--- config.mk ---
export PLATFORM = ihp-sg13g2
export DESIGN_NAME = urv_imem_bridge_flat
export DESIGN_NICKNAME = d
export VERILOG_FILES = /design/src/rtl/urv_imem_bridge_if.sv /design/src/rtl/urv_imem_bridge.sv /design/src/flat_wrapper.sv
export SDC_FILE = /design/constraint.sdc
export NUM_CORES = 1
export LEC_CHECK = 0
export ABC_AREA = 1
export BUFFER_PORTS_ARGS = -buffer_cell sg13g2_buf_1
export CORE_UTILIZATION = 55
export DETAILED_ROUTE_END_ITERATION = 6
export PLACE_DENSITY = 0.84
export SLEW_MARGIN = 20
export SYNTH_ARGS = -nofsm -noshare
export SYNTH_HDL_FRONTEND = slang
export SYNTH_SLANG_ARGS = --single-unit
--- constraint.sdc ---
create_clock -name clk_i -period 2.67 [get_ports clk_i]
set_input_delay 0.6675 -clock clk_i [delete_from_list [all_inputs] [get_ports clk_i]]
set_output_delay 0.6675 -clock clk_i [all_outputs]
set_load 0.01 [all_outputs]
--- src/rtl/urv_imem_bridge_if.sv ---
// Fetch-side and memory-side signals of the instruction memory bridge.
// The slave modport is the bridge; the master modport is the core/memory side.
interface urv_imem_bridge_if;
    logic [31:0] im_addr_i;
    logic [31:0] im_data_o;
    logic        im_valid_o;
    logic        inv_i;
    logic        mem_req_o;
    logic [31:0] mem_addr_o;
    logic        mem_ack_i;
    logic [31:0] mem_data_i;

    modport slave (
        input  im_addr_i, inv_i, mem_ack_i, mem_data_i,
        output im_data_o, im_valid_o, mem_req_o, mem_addr_o
    );

    modport master (
        output im_addr_i, inv_i, mem_ack_i, mem_data_i,
        input  im_data_o, im_valid_o, mem_req_o, mem_addr_o
    );
endinterface

--- src/rtl/urv_imem_bridge.sv ---
// Single-request instruction fetch bridge with a tiny word buffer and ack bypass.
// Define URV_IMEM_PREFETCH_EN for a two-entry buffer with sequential next-word prefetch.
module urv_imem_bridge (
    input  logic             clk_i,
    input  logic             rst_n_i,
    urv_imem_bridge_if.slave bus
);

`ifdef URV_IMEM_PREFETCH_EN
    localparam int NUM_ENT = 2;
`else
    localparam int NUM_ENT = 1;
`endif

    typedef enum logic {IDLE, BUSY} state_t;

    state_t               r_state;
    state_t               w_state_next;
    logic [29:0]          r_addr_q;
    logic                 r_fetch_vld;
    logic                 r_mem_req;
    logic [29:0]          r_mem_addr;
    logic                 r_drop;
    logic                 r_ent_vld  [NUM_ENT];
    logic [29:0]          r_ent_tag  [NUM_ENT];
    logic [31:0]          r_ent_data [NUM_ENT];

    logic [NUM_ENT-1:0]   w_hit_vec;
    logic [NUM_ENT-1:0]   w_we;
    logic                 w_hit;
    logic [31:0]          w_hit_data;
    logic                 w_ack_busy;
    logic                 w_fill;
    logic                 w_bypass;
    logic                 w_issue;
    logic [29:0]          w_issue_addr;
    logic                 w_unused_lsb;

    // Only word addresses matter; the byte offset of the fetch address is ignored.
    assign w_unused_lsb = ^bus.im_addr_i[1:0];

    genvar gi;
    generate
        for (gi = 0; gi < NUM_ENT; gi++) begin : g_hit
            assign w_hit_vec[gi] = r_ent_vld[gi] && (r_ent_tag[gi] == r_addr_q);
        end
    endgenerate

    assign w_hit = |w_hit_vec;

    always_comb begin
        w_hit_data = '0;
        for (int i = 0; i < NUM_ENT; i++) begin
            if (w_hit_vec[i]) begin
                w_hit_data = r_ent_data[i];
            end
        end
    end

    // A fill is kept only if no invalidate arrived while it was outstanding.
    assign w_ack_busy = (r_state == BUSY) && bus.mem_ack_i;
    assign w_fill     = w_ack_busy && !r_drop && !bus.inv_i;
    assign w_bypass   = w_fill && (r_mem_addr == r_addr_q);

`ifdef URV_IMEM_PREFETCH_EN
    logic               r_repl;
    logic [29:0]        w_pf_addr;
    logic [NUM_ENT-1:0] w_pf_vec;
    logic               w_pf_hit;

    assign w_pf_addr = r_addr_q + 30'd1;

    generate
        for (gi = 0; gi < NUM_ENT; gi++) begin : g_pf
            assign w_pf_vec[gi] = r_ent_vld[gi] && (r_ent_tag[gi] == w_pf_addr);
            assign w_we[gi]     = w_fill && (r_repl == 1'(gi));
        end
    endgenerate

    assign w_pf_hit = |w_pf_vec;

    always_ff @(posedge clk_i or negedge rst_n_i) begin
        if (!rst_n_i) begin
            r_repl <= 1'b0;
        end else if (w_fill) begin
            r_repl <= ~r_repl;
        end
    end
`else
    assign w_we[0] = w_fill;
`endif

    always_comb begin
        w_state_next = r_state;
        w_issue      = 1'b0;
        w_issue_addr = r_addr_q;
        case (r_state)
            IDLE: begin
                if (r_fetch_vld && !w_hit) begin
                    w_issue      = 1'b1;
                    w_state_next = BUSY;
                end
`ifdef URV_IMEM_PREFETCH_EN
                else if (w_hit && !w_pf_hit) begin
                    w_issue      = 1'b1;
                    w_issue_addr = w_pf_addr;
                    w_state_next = BUSY;
                end
`endif
            end
            BUSY: begin
                if (bus.mem_ack_i) begin
                    w_state_next = IDLE;
                end
            end
            default: w_state_next = IDLE;
        endcase
    end

    always_ff @(posedge clk_i or negedge rst_n_i) begin
        if (!rst_n_i) begin
            r_state     <= IDLE;
            r_addr_q    <= '0;
            r_fetch_vld <= 1'b0;
            r_mem_req   <= 1'b0;
            r_mem_addr  <= '0;
            r_drop      <= 1'b0;
        end else begin
            r_state     <= w_state_next;
            r_addr_q    <= bus.im_addr_i[31:2];
            r_fetch_vld <= 1'b1;
            if (w_issue) begin
                r_mem_req  <= 1'b1;
                r_mem_addr <= w_issue_addr;
            end else if (w_ack_busy) begin
                r_mem_req  <= 1'b0;
            end
            if (r_state == BUSY) begin
                r_drop <= !bus.mem_ack_i && (r_drop || bus.inv_i);
            end else begin
                r_drop <= 1'b0;
            end
        end
    end

    generate
        for (gi = 0; gi < NUM_ENT; gi++) begin : g_ent
            always_ff @(posedge clk_i or negedge rst_n_i) begin
                if (!rst_n_i) begin
                    r_ent_vld[gi]  <= 1'b0;
                    r_ent_tag[gi]  <= '0;
                    r_ent_data[gi] <= '0;
                end else begin
                    if (bus.inv_i) begin
                        r_ent_vld[gi] <= 1'b0;
                    end else if (w_we[gi]) begin
                        r_ent_vld[gi] <= 1'b1;
                    end
                    if (w_we[gi]) begin
                        r_ent_tag[gi]  <= r_mem_addr;
                        r_ent_data[gi] <= bus.mem_data_i;
                    end
                end
            end
        end
    endgenerate

    assign bus.mem_req_o  = r_mem_req;
    assign bus.mem_addr_o = {r_mem_addr, 2'b00};
    assign bus.im_valid_o = w_hit || w_bypass;
    assign bus.im_data_o  = w_hit ? w_hit_data : (w_bypass ? bus.mem_data_i : 32'h0);

endmodule

--- src/flat_wrapper.sv ---
// flat-port wrapper written by rule: the top's interface ports become plain ports
module urv_imem_bridge_flat 
  (clk_i, rst_n_i, bus_im_addr_i, bus_inv_i, bus_mem_ack_i, bus_mem_data_i, bus_im_data_o, bus_im_valid_o, bus_mem_req_o, bus_mem_addr_o);
  urv_imem_bridge_if bus_i ();
  input  logic clk_i;
  input  logic rst_n_i;
  input wire logic [$bits(bus_i.im_addr_i)-1:0] bus_im_addr_i;
  input wire logic [$bits(bus_i.inv_i)-1:0] bus_inv_i;
  input wire logic [$bits(bus_i.mem_ack_i)-1:0] bus_mem_ack_i;
  input wire logic [$bits(bus_i.mem_data_i)-1:0] bus_mem_data_i;
  output wire logic [$bits(bus_i.im_data_o)-1:0] bus_im_data_o;
  output wire logic [$bits(bus_i.im_valid_o)-1:0] bus_im_valid_o;
  output wire logic [$bits(bus_i.mem_req_o)-1:0] bus_mem_req_o;
  output wire logic [$bits(bus_i.mem_addr_o)-1:0] bus_mem_addr_o;
  assign bus_i.im_addr_i = bus_im_addr_i;
  assign bus_i.inv_i = bus_inv_i;
  assign bus_i.mem_ack_i = bus_mem_ack_i;
  assign bus_i.mem_data_i = bus_mem_data_i;
  assign bus_im_data_o = bus_i.im_data_o;
  assign bus_im_valid_o = bus_i.im_valid_o;
  assign bus_mem_req_o = bus_i.mem_req_o;
  assign bus_mem_addr_o = bus_i.mem_addr_o;
  urv_imem_bridge u_core (.clk_i(clk_i), .rst_n_i(rst_n_i), .bus(bus_i));
endmodule
==> results.sh, run 1 <==
export IMPL_outcome="finished with violations"
export IMPL_failed_checks="max-fanout violations"
export IMPL_synth_most_common_cell="nand2_1"
export IMPL_ys_types=22
export IMPL_antenna_left=0
export IMPL_drt_iter0_markers=323
export IMPL_maxCapViolCount=0
export IMPL_avgViaCountPerCell=5.866
export IMPL_wl_metal3_microns=9323
export IMPL_p_switching_mw=1.251
export IMPL_rrSetupSlack_ns=0.85
export IMPL_ios=134
export IMPL_wl_microns=21430
export IMPL_yosys_area_top_type="dfrbpq_1"
export IMPL_n_tap_cell=0
export IMPL_pwr_share_seq=0.515
export IMPL_setup_viol=0
export IMPL_dpl_cell_area_sq_mm=0.01192
export IMPL_cp_required_ns=2.00
export IMPL_tightest_slew_ns=0.2389
export IMPL_gp_congestion=0.5255
export IMPL_wl_per_cell_microns=26.17
export IMPL_setup_tns_ns=0
export IMPL_skew_ns=0.01474
export IMPL_drv_fanout=1
export IMPL_final_instance_count_excl_fill=819
export IMPL_dp_cells=769
export IMPL_layout_min_cycle_time_ns=2.478
export IMPL_finalPower_mw=6.536
export IMPL_drc=0
export IMPL_cellPowerDensity_mw_per_mm2=486.2
export IMPL_drt_metal2_wl_microns=11090
export IMPL_power_share_combinational=0.107
export IMPL_start_util=0.5697
export IMPL_ys_warn_count=1
export IMPL_end_kind="output port"
export IMPL_antenna_found_initial=0
export IMPL_cts_setup_buffers=0
export IMPL_wl_metal4_microns=1020
export IMPL_top_layer="Metal4"
export IMPL_finalCritPeriodShare=0.9283
export IMPL_portBuffers=129
export IMPL_area_delta_synth_final_pct=23.71
export IMPL_pwr_share_clk=0.378
export IMPL_cts_tree="built"
export IMPL_ir_drop_mv=6.996
export IMPL_cp_max_fo=8
export IMPL_hold_class="reg -> reg"
export IMPL_synthCells=612
export IMPL_core_region_area_sq_mm=0.01907
export IMPL_final_nets=888
export IMPL_yosysTopAreaCellShare=0.5725
export IMPL_grt_usage=0.09430
export IMPL_synth_area_sq_mm=0.01087
export IMPL_drt_pre_antenna_iters=4
export IMPL_die_area_sq_mm=0.03082
export IMPL_ctsHtreeMaxLevel=5
export IMPL_dp_hpwl_microns=15850
export IMPL_swShare=0.1914
export IMPL_maxSlewHeadroom=0.9047
export IMPL_final_cell_area_sq_mm=0.01344
export IMPL_die_x_microns=175.6
export IMPL_cts_buffers=49
export IMPL_drive_above_1_share=0.08425
export IMPL_cts_hold_fix_buffers=0
export IMPL_clockBufferDepth=3
export IMPL_drv_slew=0
export IMPL_clkTransAtPathRegs_ns=0.02
export IMPL_vias=4804
export IMPL_ctsRootBufferMaster="buf_8"
export IMPL_rows=36
export IMPL_grt_overflow_total=0
export IMPL_cts_resized=0
export IMPL_synth_common_cells="nand2_1, dfrbpq_1, nor2_1"
export IMPL_diodes=0
export IMPL_yosys_register_bits=127
export IMPL_clk_latency_ns=0.37
export IMPL_whs_ns=0.3043
export IMPL_grt_pass1_wl_microns=33600
export IMPL_rsz0062_at_grt="false"
export IMPL_leakage_nw=458.9
export IMPL_clkSinkCount=127
export IMPL_fp_dieH_microns=175.6
export IMPL_syn_area_per_cell_sq_um=17.76
export IMPL_grt_pass1_vias=4923
export IMPL_synth_area_top_cells="dfrbpq_1, nand2_1, mux2_1"
export IMPL_internal_power_mw=5.285
export IMPL_critical_path_class="in -> out"
export IMPL_fmax_mhz=403.5
export IMPL_ys_seq_area_frac=0.5725
export IMPL_ys_flop_type="dfrbpq_1"
export IMPL_start_kind="primary input"
export IMPL_hold_violations=0
export IMPL_grt_max_degree=17
export IMPL_cp_arrival_ns=1.81
-- path summary, 6_finish.rpt --
| path | start | end | cells after the start |
|---|---|---|---|
| setup reg to reg | u_core.r_addr_q[9] | u_core.r_mem_addr[13] | 12 |
| max in group asynchronous | rst_n_i | u_core.r_ent_data[0] | 4 |
| min in group asynchronous | rst_n_i | u_core.r_ent_data[25] | 1 |
| hold reg to reg | u_core.r_ent_vld | u_core.r_ent_vld | 2 |
| setup / recovery | bus_mem_ack_i | bus_im_data_o[29] | 13 |
| hold / removal | u_core.r_ent_vld | u_core.r_ent_vld | 2 |
-- final cells by class --
cell class,instances,area [sq um]
fillers,831,5630
flip-flops and latches,127,6222
clock buffers,49,1504
repair buffers,186,1363
clock inverters,1,5.443
inverters,27,157.9
tie cells,3,21.77
multi-input cells,426,4169
-- layout by cell type (no fill, tap or decap), drive strengths merged --
cell / instances
nor2b: 17
a21oi: 10
nand3: 64
tiehi: 1
dfrbpq: 127
o21ai: 4
nor3: 1
xor2: 28
nand2: 158
tielo: 2
nor2: 80
mux2: 53
inv: 28
xnor2: 11
buf: 235
-- logic make-up (layout without fill, tap and decap cells) --
group	Yosys count	count (layout)	share of synthesized area
AO/OA/AOI/OAI	14	14	0.01169
flip-flops	127	127	0.5725
XOR/XNOR	39	39	0.05210
AND/OR/NAND/NOR	320	320	0.2314
multiplexers	53	53	0.08850
buffers and inverters	57	263	0.04241
other	2	3	0.001336
-- per-layer routing --
layer   vias up  global-route usage
Metal1     2475                   -
Metal2     2186              0.2442
Metal3      143              0.1433
Metal4        0            0.001026
Metal5        -                   0
-- worst max-delay path, stage by stage --
cell     delay [ns]
buf_1          0.08
nand2_2        0.06
inv_2          0.04
nand2_2        0.06
nor2_2         0.06
nand2_2        0.05
nor2_2         0.08
nand2_2        0.07
nor2_2         0.17
buf_1          0.19
nand3_1        0.12
nand2_1        0.06
buf_1          0.10
-- power by group through the flow --
stage / sequential [mW] / clock, mW / combinational, mW
2_1_floorplan: 3.34 / 0 / 0.456
3_3_place_gp: 3.35 / 0 / 0.666
3_5_place_dp: 3.37 / 0 / 0.683
4_1_cts: 3.37 / 2.49 / 0.706
5_1_grt: 3.40 / 2.58 / 0.781
6_report: 3.37 / 2.47 / 0.697
-- flip-flops by register name, indices dropped and copies added, names as in the netlist --
signal / cells
u_core.bus.mem_req_o: 1
u_core.r_fetch_vld: 1
u_core.r_ent_data: 32
u_core.r_state: 1
u_core.r_mem_addr: 30
u_core.r_drop: 1
u_core.r_ent_tag: 30
u_core.r_ent_vld: 1
u_core.r_addr_q: 30
-- through the flow --
step / util / worst slack (ns)
finish: 0.7048 / 0.1916
global route: 0.7048 / 0.01008
CTS: 0.7042 / 0.09015
detailed placement: 0.6251 / 0.1649
global placement: 0.6251 / 0.2300
floorplan: - / 0.5421
Power figures use the tool's default switching activity.
==> run 2: changes to the inputs <==
--- a/config.mk
+++ b/config.mk
@@ -8,6 +8,7 @@
 export ABC_AREA = 1
 export BUFFER_PORTS_ARGS = -buffer_cell sg13g2_buf_1
 export CORE_UTILIZATION = 55
+export CTS_BUF_LIST = sg13g2_buf_4 sg13g2_buf_8
 export DETAILED_ROUTE_END_ITERATION = 6
 export PLACE_DENSITY = 0.84
 export SLEW_MARGIN = 20
==> run 2 against run 1 <==
Effect of this change: the flow still finishes with violations (max-fanout violations); via count shrank 1.6%; hold slack worse by 0.0057 ns; cell count did not move; global-route usage fell by 0.16 points; clock skew fell by 0.0048 ns; fmax barely moved; highest routed layer unchanged.
==> results.sh, run 2 (synthesized netlist as in run 1, its figures left out) <==
export IMPL_outcome="finished with violations"
export IMPL_failed_checks="max-fanout violations"
export IMPL_path_cells="buf_1 -> nand2_2 -> inv_2 -> nand2_2 -> nor2_2 -> nand2_2 -> nor2_2 -> nand2_2 -> nor2_2 -> buf_1 -> nand3_1 -> nand2_1 -> buf_1"
export IMPL_hold_violations=0
export IMPL_clkTransAtPathRegs_ns=0.02
export IMPL_setup_viol=0
export IMPL_power_share_combinational=0.115
export IMPL_end_kind="output port"
export IMPL_wl_metal4_microns=847
export IMPL_antenna_found_initial=0
export IMPL_n_fill_cell=867
export IMPL_avgViaCountPerCell=5.774
export IMPL_clk_latency_ns=0.30
export IMPL_start_util=0.5697
export IMPL_swShare=0.1930
export IMPL_maxSlewHeadroom=0.9042
export IMPL_place_ws_ns=0.1649
export IMPL_die_area_sq_mm=0.03082
export IMPL_drt_metal2_wl_microns=10710
export IMPL_wl_metal3_microns=9324
export IMPL_ios=134
export IMPL_fin_ws_ns=0.1915
export IMPL_portBuffers=129
export IMPL_antenna_left=0
export IMPL_cp_max_fo=8
export IMPL_ctsHtreeMaxLevel=5
export IMPL_crit_top_cell="nand2_2"
export IMPL_fmax_mhz=403.5
export IMPL_drc=0
export IMPL_drv_slew=0
export IMPL_start_kind="primary input"
export IMPL_ctsRootBufferMaster="buf_8"
export IMPL_slowest_delay_ns=0.19
export IMPL_finalPower_mw=6.013
export IMPL_pwr_share_seq=0.559
export IMPL_drv_fanout=1
export IMPL_skew_ns=0.009908
export IMPL_tightest_slew_ns=0.2401
export IMPL_ir_drop_mv=8.109
export IMPL_rsz0062_at_grt="false"
export IMPL_area_delta_synth_final_pct=20.42
export IMPL_clockBufferDepth=3
export IMPL_drt_pre_antenna_iters=4
export IMPL_internal_power_mw=4.852
export IMPL_final_common_cell="buf_1"
export IMPL_critical_path_class="in -> out"
export IMPL_clkSinkCount=127
export IMPL_cp_arrival_ns=1.81
export IMPL_setup_tns_ns=0
export IMPL_diodes=0
export IMPL_grt_usage=0.09267
export IMPL_maxCapViolCount=0
export IMPL_slowest_stage="buf_1"
export IMPL_dp_hpwl_microns=15850
export IMPL_grt_pass1_vias=4960
export IMPL_cp_top_family="simple AND/OR/NAND/NOR gates"
export IMPL_final_instance_count_excl_fill=819
export IMPL_final_cell_mix="buf_1, nand2_1, dfrbpq_1"
export IMPL_postLayoutCoreUtil=0.6861
export IMPL_cellPowerDensity_mw_per_mm2=459.5
export IMPL_grt_overflow_total=0
export IMPL_regMostFlops="u_core.r_ent_data"
export IMPL_gp_congestion=0.5255
export IMPL_vias=4729
export IMPL_cts_hold_fix_buffers=0
export IMPL_finalCritPeriodShare=0.9283
export IMPL_core_region_area_sq_mm=0.01907
export IMPL_wl_microns=20880
export IMPL_grt_max_degree=17
export IMPL_worst_path_buf_inv=4
export IMPL_cts_tree="built"
export IMPL_rows=36
export IMPL_cts_buffers=49
export IMPL_grt_pass1_wl_microns=32920
export IMPL_drive_above_1_share=0.08181
export IMPL_fp_dieH_microns=175.6
export IMPL_n_tap_cell=0
export IMPL_largest_reg_flops=32
export IMPL_wl_per_cell_microns=25.50
export IMPL_hold_class="reg -> reg"
export IMPL_p_switching_mw=1.161
export IMPL_leakage_nw=468.5
export IMPL_drt_iter0_markers=267
export IMPL_pwr_share_clk=0.326
export IMPL_layout_min_cycle_time_ns=2.478
export IMPL_die_x_microns=175.6
export IMPL_dp_cells=769
export IMPL_final_nets=888
export IMPL_cp_required_ns=2.00
## run 2: cell count changes in the layout (fill, tap and decap cells not counted)
cell	before	now
buf_2	3	2
buf_16	16	0
buf_8	33	49
buf_1	182	184
buf_4	1	0
## run 2: worst reg2reg max path, stage delays in order, from the launching register on
cell and delay [ns]:
dfrbpq_1 0.21, xnor2_1 0.16, nand2_1 0.09, nor2_1 0.08
nand2_1 0.10, nor2_2 0.08, nand2_2 0.12, buf_1 0.14
nand2_2 0.10, buf_1 0.22, buf_1 0.24, nand2_1 0.11
nand2_1 0.05
## run 2: through the flow
step / hold WS, ns / instance area (sq um)
finish: 0.2986 / 13090
global route: 0.3154 / 13090
CTS: 0.3041 / 13080
detailed placement: 0.2961 / 11920
global placement: 0.2797 / 11920
floorplan: 0.2709 / 10870
## run 2: metal layers
metal,global-route usage,part of all wire
Metal2,0.2327,0.51
Metal3,0.1438,0.45
Metal4,0.004545,0.041
Metal5,0,0
## run 2: power groups by stage
stage          registers, mW  clock network [mW]  logic [mW]
3_3_place_gp            3.35                   0       0.666
4_1_cts                 3.36                1.97       0.702
3_5_place_dp            3.37                   0       0.683
6_report                3.36                1.96       0.692
2_1_floorplan           3.34                   0       0.456
5_1_grt                 3.40                2.07       0.777
## run 2: worst paths after layout
kind | from | to | slack (ns) | cells after the start
setup / recovery | bus_mem_ack_i | bus_im_data_o[29] | 0.19 | 13
hold / removal | u_core.r_ent_vld | u_core.r_ent_vld | 0.30 | 2
setup reg to reg | u_core.r_addr_q[9] | u_core.r_mem_addr[10] | 0.85 | 12
hold reg to reg | u_core.r_ent_vld | u_core.r_ent_vld | 0.30 | 2
max in group asynchronous | rst_n_i | u_core.r_ent_data[0] | 1.29 | 4
min in group asynchronous | rst_n_i | u_core.r_ent_data[25] | 0.75 | 1
## run 2: final cells by class
class                   instances  area (sq um)  share of cell area
inverters                      27         157.9             0.01206
tie cells                       3         21.77            0.001664
clock buffers                  49          1156             0.08832
flip-flops and latches        127          6222              0.4755
repair buffers                186          1354              0.1034
clock inverters                 1         5.443           0.0004160
multi-input cells             426          4169              0.3186
## run 2: what timing repair did
action | CTS | global route
resized for setup | 0 | 1
setup buffers | 0 | 0
endpoints found under the hold margin | 0 | 0
setup endpoints to repair | 0 | 1
==> run 3: changes to the inputs <==
==> constraint.sdc (replaced) <==
create_clock -name clk_i -period 2.67 [get_ports clk_i]
set_input_delay 0.6675 -clock clk_i [delete_from_list [all_inputs] [get_ports clk_i]]
set_output_delay 0.6675 -clock clk_i [all_outputs]
set_load 0.02 [all_outputs]
==> run 3 against run 2 <==
Effect of this change: the flow still finishes with violations (max-fanout violations); setup slack got worse by 0.041 ns; cell count rose by 0.12%; fmax fell by 1.6%; first-iteration DRC count fell by 4.1%; total power rose by 0.82%; critical path type unchanged; combinational power rose by 5.8%; final area barely moved.
==> results.sh, run 3 (synthesized netlist as in run 1, its figures left out) <==
export IMPL_outcome="finished with violations"
export IMPL_failed_checks="max-fanout violations"
export IMPL_drv_slew=0
export IMPL_hold_start="u_core.bus.mem_req_o"
export IMPL_skew_ns=0.007154
export IMPL_maxSlewHeadroom=0.9047
export IMPL_r2r_start="u_core.r_addr_q[14]"
export IMPL_finalCritPeriodShare=0.9436
export IMPL_wl_metal3_microns=9238
export IMPL_largest_reg_flops=32
export IMPL_wl_microns=21420
export IMPL_ctsRootBufferMaster="buf_8"
export IMPL_maxCapViolCount=0
export IMPL_leakage_nw=477.3
export IMPL_grt_pass1_vias=4944
export IMPL_power_share_combinational=0.121
export IMPL_drt_iter0_markers=256
export IMPL_ctsHtreeMaxLevel=5
export IMPL_cp_arrival_ns=1.85
export IMPL_layout_min_cycle_time_ns=2.519
export IMPL_vias=4749
export IMPL_critical_path_class="in -> out"
export IMPL_fp_dieH_microns=175.6
export IMPL_pwr_share_clk=0.324
export IMPL_final_cell_mix="buf_1, nand2_1, dfrbpq_1"
export IMPL_grt_overflow_total=0
export IMPL_hold_violations=0
export IMPL_pwr_share_seq=0.555
export IMPL_p_switching_mw=1.209
export IMPL_fin_ws_ns=0.1506
export IMPL_n_tap_cell=0
export IMPL_drv_fanout=1
export IMPL_ios=134
export IMPL_tightest_slew_ns=0.2389
export IMPL_final_cell_area_sq_mm=0.01309
export IMPL_rows=36
export IMPL_regMostFlops="u_core.r_ent_data"
export IMPL_diodes=0
export IMPL_final_common_cell="buf_1"
export IMPL_area_delta_synth_final_pct=20.49
export IMPL_hold_depth=2
export IMPL_grt_pass1_wl_microns=33650
export IMPL_gp_congestion=0.5264
export IMPL_setup_viol=0
export IMPL_avgViaCountPerCell=5.791
export IMPL_clkSinkCount=127
export IMPL_core_region_area_sq_mm=0.01907
export IMPL_antenna_found_initial=0
export IMPL_die_area_sq_mm=0.03082
export IMPL_internal_power_mw=4.853
export IMPL_start_util=0.5697
export IMPL_start_kind="primary input"
export IMPL_ir_drop_mv=4.823
export IMPL_fmax_mhz=396.9
export IMPL_die_x_microns=175.6
export IMPL_cts_buffers=49
export IMPL_rsz0062_at_grt="false"
export IMPL_hold_class="reg -> reg"
export IMPL_grt_usage=0.09481
export IMPL_end_kind="output port"
export IMPL_cts_tree="built"
export IMPL_swShare=0.1994
export IMPL_n_fill_cell=829
export IMPL_worst_r2r_path_depth=14
export IMPL_multi_input_area_sq_mm=0.004169
export IMPL_regArea_sq_mm=0.006222
export IMPL_wl_metal4_microns=676
export IMPL_grt_max_degree=17
export IMPL_dpl_cell_area_sq_mm=0.01193
export IMPL_cts_setup_buffers=0
export IMPL_clockBufferDepth=3
export IMPL_antenna_left=0
export IMPL_clk_latency_ns=0.29
export IMPL_setup_tns_ns=0
export IMPL_place_ws_ns=0.1451
export IMPL_wl_per_cell_microns=26.12
export IMPL_cp_max_fo=8
export IMPL_drc=0
export IMPL_portBuffers=129
export IMPL_drt_metal2_wl_microns=11490
export IMPL_dp_hpwl_microns=16190
export IMPL_drive_above_1_share=0.08171
export IMPL_r2r_end="u_core.r_mem_addr[7]"
export IMPL_postLayoutCoreUtil=0.6865
export IMPL_cp_required_ns=2.00
export IMPL_clkTransAtPathRegs_ns=0.02
export IMPL_rrSetupSlack_ns=1.00
export IMPL_cellPowerDensity_mw_per_mm2=463.0
export IMPL_final_nets=889
export IMPL_whs_endpoint="u_core.bus.mem_req_o"
export IMPL_drt_pre_antenna_iters=4
[run 3: per-layer routing]
layer   vias up  GRT usage  share of wire
Metal5        -          0        0.00056
Metal4        4   0.001319          0.032
Metal3      131     0.1441           0.43
Metal2     2135     0.2453           0.54
Metal1     2479          -              -
[run 3: area by class of cell]
cell class | instances | share of cell area
Multi-Input combinational cell | 426 | 0.3185
Clock inverter | 1 | 0.0004157
Sequential cell | 127 | 0.4752
Timing Repair Buffer | 187 | 0.1039
Clock buffer | 49 | 0.08828
Tie cell | 3 | 0.001663
Inverter | 27 | 0.01206
[run 3: worst max-delay path by stage]
stage	startpoint	endpoint	cells after the start
2_1_floorplan	bus_mem_ack_i	bus_im_data_o[10]	12
3_3_place_gp	bus_mem_ack_i	bus_im_data_o[1]	13
3_5_place_dp	bus_mem_ack_i	bus_im_data_o[6]	13
4_1_cts	bus_mem_ack_i	bus_im_data_o[6]	13
5_1_grt	bus_mem_ack_i	bus_im_data_o[6]	13
6_report	bus_mem_ack_i	bus_im_data_o[6]	13
[run 3: timing repair]
item                                   4_1_cts  5_1_grt
setup endpoints to repair                    0        9
endpoints found under the hold margin        0        0
hold buffers                                 0        0
resized for setup                            0        2
[run 3: power groups by stage]
stage	clock [mW]	combinational, mW	sequential (mW)
finish	1.96	0.732	3.37
floorplan	0	0.456	3.37
detailed placement	0	0.723	3.38
global route	2.07	0.812	3.41
CTS	1.97	0.737	3.37
global placement	0	0.701	3.35
[run 3: critical path, cell delays in order]
cell and delay (ns):
buf_1 0.08, nand2_2 0.06, inv_2 0.04, nand2_2 0.06, nor2_2 0.06, nand2_2 0.05, nor2_2 0.08, nand2_2 0.07
nor2_2 0.18, buf_1 0.21, nand3_1 0.11, nand2_1 0.06, buf_1 0.13
[run 3: through the flow]
step	total power, mW	hold WS, ns	std cells
after floorplan	3.825	0.2711	613
after global placement	4.053	0.2784	770
after detailed placement	4.101	0.2888	770
after CTS	6.076	0.3007	820
after global routing	6.287	0.3157	820
final	6.062	0.2967	820
